===== src/rtl/alu_issue_seq_pkg.sv =====
// rtl/alu_issue_seq_pkg.sv - shared opcodes and FSM states for the ALU issue sequencer
package alu_issue_seq_pkg;

   localparam logic [2:0] OP_ADD = 3'b000;
   localparam logic [2:0] OP_SUB = 3'b001;
   localparam logic [2:0] OP_SHL = 3'b010;
   localparam logic [2:0] OP_SHR = 3'b011;
   localparam logic [2:0] OP_AND = 3'b100;
   localparam logic [2:0] OP_OR  = 3'b101;
   localparam logic [2:0] OP_NOR = 3'b110;
   localparam logic [2:0] OP_XOR = 3'b111;

   typedef enum logic [1:0] {
      ST_IDLE = 2'd0,
      ST_EXEC = 2'd1,
      ST_WB   = 2'd2
   } seq_state_t;

endpackage


===== src/rtl/seq_regfile.sv =====
// rtl/seq_regfile.sv - register file: two operand reads, one debug read, one shared write port
module seq_regfile #(
   parameter int DATA_W = 8,
   parameter int NREGS  = 4,
   parameter int RA_W   = 2
) (
   input  logic              clk,
   input  logic              rst_n,
   input  logic [RA_W-1:0]   ra1,
   output logic [DATA_W-1:0] rd1,
   input  logic [RA_W-1:0]   ra2,
   output logic [DATA_W-1:0] rd2,
   input  logic [RA_W-1:0]   dbg_addr,
   output logic [DATA_W-1:0] dbg_data,
   input  logic              ld_en,
   input  logic [RA_W-1:0]   ld_addr,
   input  logic [DATA_W-1:0] ld_data,
   input  logic              wb_en,
   input  logic [RA_W-1:0]   wb_addr,
   input  logic [DATA_W-1:0] wb_data
);

   logic [DATA_W-1:0] rf [NREGS];

   // Single write port; the top only raises ld_en in IDLE and wb_en in WB, so the
   // priority here never actually arbitrates, it just keeps one writer per edge.
   always_ff @(posedge clk) begin
      if (!rst_n) begin
         for (int i = 0; i < NREGS; i++) begin
            rf[i] <= '0;
         end
      end else if (wb_en) begin
         rf[wb_addr] <= wb_data;
      end else if (ld_en) begin
         rf[ld_addr] <= ld_data;
      end
   end

   assign rd1      = rf[ra1];
   assign rd2      = rf[ra2];
   assign dbg_data = rf[dbg_addr];

endmodule


===== src/rtl/alu_issue_seq.sv =====
// rtl/alu_issue_seq.sv - operand fetch / issue / write-back sequencer for the registered ALU
module alu_issue_seq
   import alu_issue_seq_pkg::*;
#(
   parameter int DATA_W = 8,
   parameter int NREGS  = 4,
   parameter int RA_W   = 2
) (
   input  logic              clk,
   input  logic              rst_n,
   input  logic              in_valid,
   output logic              in_ready,
   input  logic [2:0]        in_op,
   input  logic [RA_W-1:0]   in_rd,
   input  logic [RA_W-1:0]   in_rs1,
   input  logic [RA_W-1:0]   in_rs2,
   input  logic              ld_en,
   input  logic [RA_W-1:0]   ld_addr,
   input  logic [DATA_W-1:0] ld_data,
   output logic [DATA_W-1:0] alu_a,
   output logic [DATA_W-1:0] alu_b,
   output logic [2:0]        alu_op,
   input  logic [DATA_W-1:0] alu_y,
   output logic              res_valid,
   output logic [DATA_W-1:0] res_data,
   output logic [RA_W-1:0]   res_rd,
   input  logic [RA_W-1:0]   dbg_addr,
   output logic [DATA_W-1:0] dbg_data
);

   seq_state_t        state_q;
   seq_state_t        state_d;
   logic              accept;
   logic [RA_W-1:0]   rd_q;
   logic [DATA_W-1:0] rs1_data;
   logic [DATA_W-1:0] rs2_data;
   logic              rf_ld_en;
   logic              rf_wb_en;

   // External loads only land while idle; they are dropped in EXEC/WB.
   assign rf_ld_en = ld_en && (state_q == ST_IDLE);
   assign rf_wb_en = (state_q == ST_WB);

   seq_regfile #(
      .DATA_W (DATA_W),
      .NREGS  (NREGS),
      .RA_W   (RA_W)
   ) u_regfile (
      .clk      (clk),
      .rst_n    (rst_n),
      .ra1      (in_rs1),
      .rd1      (rs1_data),
      .ra2      (in_rs2),
      .rd2      (rs2_data),
      .dbg_addr (dbg_addr),
      .dbg_data (dbg_data),
      .ld_en    (rf_ld_en),
      .ld_addr  (ld_addr),
      .ld_data  (ld_data),
      .wb_en    (rf_wb_en),
      .wb_addr  (rd_q),
      .wb_data  (alu_y)
   );

   // Next state and handshake: a load in IDLE takes priority over accepting an instruction.
   always_comb begin
      state_d  = state_q;
      in_ready = 1'b0;
      accept   = 1'b0;
      case (state_q)
         ST_IDLE: begin
            in_ready = !ld_en;
            if (in_valid && !ld_en) begin
               accept  = 1'b1;
               state_d = ST_EXEC;
            end
         end
         ST_EXEC: state_d = ST_WB;
         ST_WB:   state_d = ST_IDLE;
         default: state_d = ST_IDLE;
      endcase
   end

   // State register.
   always_ff @(posedge clk) begin
      if (!rst_n) begin
         state_q <= ST_IDLE;
      end else begin
         state_q <= state_d;
      end
   end

   // Issue registers: operands are fetched at accept and held until the next accept.
   always_ff @(posedge clk) begin
      if (!rst_n) begin
         alu_a  <= '0;
         alu_b  <= '0;
         alu_op <= '0;
         rd_q   <= '0;
      end else if (accept) begin
         alu_a  <= rs1_data;
         alu_b  <= rs2_data;
         alu_op <= in_op;
         rd_q   <= in_rd;
      end
   end

   // Result registers: res_valid pulses for the IDLE cycle after WB; data/rd hold afterwards.
   always_ff @(posedge clk) begin
      if (!rst_n) begin
         res_valid <= 1'b0;
         res_data  <= '0;
         res_rd    <= '0;
      end else begin
         res_valid <= rf_wb_en;
         if (rf_wb_en) begin
            res_data <= alu_y;
            res_rd   <= rd_q;
         end
      end
   end

endmodule


===== config.mk =====
export PLATFORM = asap7
export DESIGN_NAME = alu_issue_seq
export DESIGN_NICKNAME = d
export VERILOG_FILES = /design/src/rtl/alu_issue_seq_pkg.sv /design/src/rtl/seq_regfile.sv /design/src/rtl/alu_issue_seq.sv
export SDC_FILE = /design/constraint.sdc
export NUM_CORES = 1
export LEC_CHECK = 0
export BUFFER_PORTS_ARGS = -buffer_cell BUFx2_ASAP7_75t_R
export CAP_MARGIN = 30
export CORE_MARGIN = 0.75
export CORE_UTILIZATION = 35
export CORNER = BC
export DETAILED_ROUTE_END_ITERATION = 8
export PLACE_DENSITY_LB_ADDON = 0.08
export SKIP_CTS_REPAIR_TIMING = 1
export SLEW_MARGIN = 20
export SYNTH_ARGS = -nofsm -noshare
export SYNTH_HDL_FRONTEND = slang
export SYNTH_SLANG_ARGS = --single-unit

===== constraint.sdc =====
# times in ps, capacitances in fF
create_clock -name clk -period 220 [get_ports clk]
set_clock_uncertainty 10 [all_clocks]
set_input_delay 0 -clock clk [delete_from_list [all_inputs] [get_ports clk]]
set_output_delay 0 -clock clk [all_outputs]
set_load 2 [all_outputs]

==> impl_results.md <==
- Crit path required time: 249 ps
- Crit Path Class: register to register
- Adder-Cell Fraction of Synth Area: 0
- Clk root buf: BUFx4
- Port bufs: 71
- Area of the core: 158 sq um
- Post-DP HPWL: 929 um
- Cell count after synthesis: 451
- P per Cell Area: 15600 nW/um^2
- Area grow syn2layout: 21.4%
- Post-synthesis cell area: 56.7 sq um
- Failing checks: hold timing
- Crit Path Max Fanout: 16
- DR vias/cell: 6.55
- DRT Wirelength: 1280 um
- GRT overflow: 0
- Worst VDD drop: 3.59 mV
- DRT iter0 DRCs: 129
- Setup WS pre-CTS: 12.2 ps
- Slew HR: 0.674
- CP arrival: 240 ps
- Main combinational cell family by area after synthesis: compound AO/OA/AOI/OAI gates
- Setup_tns: 0 ps
- Worst-Skew Late Latency: 46 ps
- # nets final: 605
- Lkg Pwr: 45.1 nW
- First-pass GRT wire length: 1870 um
- Compound-cell area share of the yosys netlist: 0.370
- DIE HEIGHT: 14.2 um
- Starting density of the core: 0.360
- Drt drc: 0
- Detailed-route wire length per cell: 1.91 um
- Worst slew pin tran: 104 ps
- GP Congestion: 0.534
- Post-synthesis xor/xnor area fraction: 0
- Hold Slack: -1.47 ps
- Row Count: 46
- Largest net degree at the start of global routing: 33
- Status: finished, violations left
- Antenna Cells: 0
- Die footprint: 202 sq um
- Post-synthesis sequential area ratio: 0.339
- Gr usage total: 0.0758
- Avg Synthesized Cell Area: 0.126 sq um
- Maximum buffer depth of the clock tree: 2
- CP Launch Type: register
- Fin crit period: 211 ps
- Setup WS post-layout: 9.31 ps
- CTS tree: done
- Fmax: 4750 MHz
- Worst setup EP type: register
- Hold Path Class: primary input to register
- Simple-gate share of the synthesized area: 0.181
- First-pass DRT Iterations: 6
- I/O pins: 72
- Share of cells above drive strength 1: 0.536
- Slew Limit Fails: 0
- Clock sink count: 66
- Mapped Nets: 484
- Antenna Nets Post-Route: 0
- RSZ-0062 raised after global routing: false
- Power Total: 1.07 mW
- Post-synthesis register bit count: 66
- Max-Cap Viols: 0
- Htree depth: 3
- Setup Viol. Count Final: 0
- Clock slew at reported path FFs: 17 ps
- Hold violation total from the final report: 3
- Tcrit/Tclk final: 0.958
- Vias in the first global route: 3770
- CTS Buf Count: 9
- Count of unique library cells instantiated by Yosys: 28
- Vias: 4381
- Yosys warning count: 1
- Die Wd: 14.2 um
[layout by cell type, fill, tap and decap left out]
| master | instances |
|---|---|
| AO21x1 | 32 |
| INVx3 | 1 |
| NAND2x1 | 41 |
| BUFx12 | 2 |
| AND4x2 | 3 |
| OA22x2 | 2 |
| OR3x1 | 16 |
| BUFx2 | 133 |
| AND4x1 | 1 |
| BUFx4 | 9 |
| BUFx4f | 3 |
| BUFx3 | 11 |
| OAI21x1 | 2 |
| AND3x1 | 11 |
| OR2x2 | 5 |
| INVx1 | 69 |
| AND2x2 | 26 |
| OR4x1 | 1 |
| BUFx6f | 1 |
| INVx2 | 1 |
| DFFHQNx1 | 66 |
| OA211x2 | 69 |
| NOR2x1 | 9 |
| OAI22x1 | 2 |
| AND3x2 | 1 |
| AO22x1 | 18 |
| OA31x2 | 24 |
| AO21x2 | 16 |
| OA21x2 | 1 |
| NAND2x2 | 1 |
[critical path, stage by stage, from the launching register on]
cell,delay (ps)
DFFHQNx1,64
BUFx3,25
OA22x2,20
BUFx3,26
OA31x2,28
AO21x1,11
BUFx2,13
[metrics by stage]
step                instances  area (sq um)  hold WS (ps)   util
floorplan                 451          56.7         -9.99      -
global placement          593          62.6          5.18  0.397
detailed placement        593          62.6          5.68  0.397
CTS                       609          64.5         -46.5  0.409
global route              669          68.9         0.198  0.437
finish                    669          68.9         -1.47  0.437
[report_power, final]
group	switching, mW	total [mW]	internal, mW
Clock	0.166	0.368	0.202
Combinational	0.110	0.216	0.106
Sequential	0.0115	0.488	0.477
Total	0.288	1.07	0.785
[per-layer routing]
metal,track usage,up-vias,wire (um)
M1,-,1813,-
M5,0.0295,0,43
M7,0,-,0
M3,0.143,208,608
M6,0,0,0
M4,0.0205,53,80
M2,0.177,2307,547
[path summary, 6_finish.rpt]
| kind | from | endpoint | depth (start not counted) | slack, ps |
|---|---|---|---|---|
| max | state_q[1] | u_regfile.rf[2][2] | 6 | 9 |
| min reg2reg | res_rd[0] | res_rd[0] | 2 | 34 |
| min | rst_n | u_regfile.rf[2][7] | 3 | -1 |
| max reg2reg | state_q[1] | u_regfile.rf[2][2] | 6 | 9 |
[kinds of logic (layout without fill, tap and decap cells)]
kind of cell,after synthesis,in the layout
AOI/OAI and AO/OA,166,166
buffers and inverters,104,230
DFF,66,66
and+or+nand+nor,115,115
[cell type report]
cell class	instances	area, sq um
Multi-Input combinational cell	281	31.3
Clock buffer	16	1.88
Tap cell	92	2.68
Sequential cell	66	19.2
Timing Repair Buffer	143	10.7
Inverter	71	3.15
Fill cell	811	88.7
[synthesized netlist by cell type]
| cell type | n | area (sq um) |
|---|---|---|
| AO21x2 | 16 | 1.63 |
| OA211x2 | 69 | 8.05 |
| BUFx3 | 4 | 0.350 |
| AND3x1 | 11 | 0.962 |
| AO22x1 | 18 | 2.36 |
| AND4x2 | 3 | 0.350 |
| AND2x2 | 26 | 2.27 |
| AND4x1 | 1 | 0.102 |
| INVx2 | 1 | 0.0583 |
| OR3x1 | 16 | 1.40 |
| OR4x1 | 1 | 0.102 |
| AO21x1 | 32 | 2.80 |
| AND3x2 | 1 | 0.102 |
| NAND2x1 | 41 | 3.59 |
| OR2x2 | 5 | 0.437 |
| BUFx6f | 7 | 1.02 |
| OAI22x1 | 2 | 0.292 |
| BUFx4f | 2 | 0.233 |
| NAND2x2 | 1 | 0.146 |
| BUFx2 | 20 | 1.46 |
| INVx3 | 1 | 0.0729 |
| OA21x2 | 1 | 0.102 |
| OAI21x1 | 2 | 0.233 |
| DFFHQNx1 | 66 | 19.2 |
| OA22x2 | 2 | 0.292 |
| NOR2x1 | 9 | 0.787 |
| OA31x2 | 24 | 5.25 |
| INVx1 | 69 | 3.02 |
[registers in the layout, indices dropped and copies added (netlist names)]
name	count
res_rd	2
alu_op	3
alu_b	8
alu_a	8
res_valid	1
u_regfile.rf	32
state_q	2
rd_q	2
res_data	8
Power figures use the tool's default switching activity.
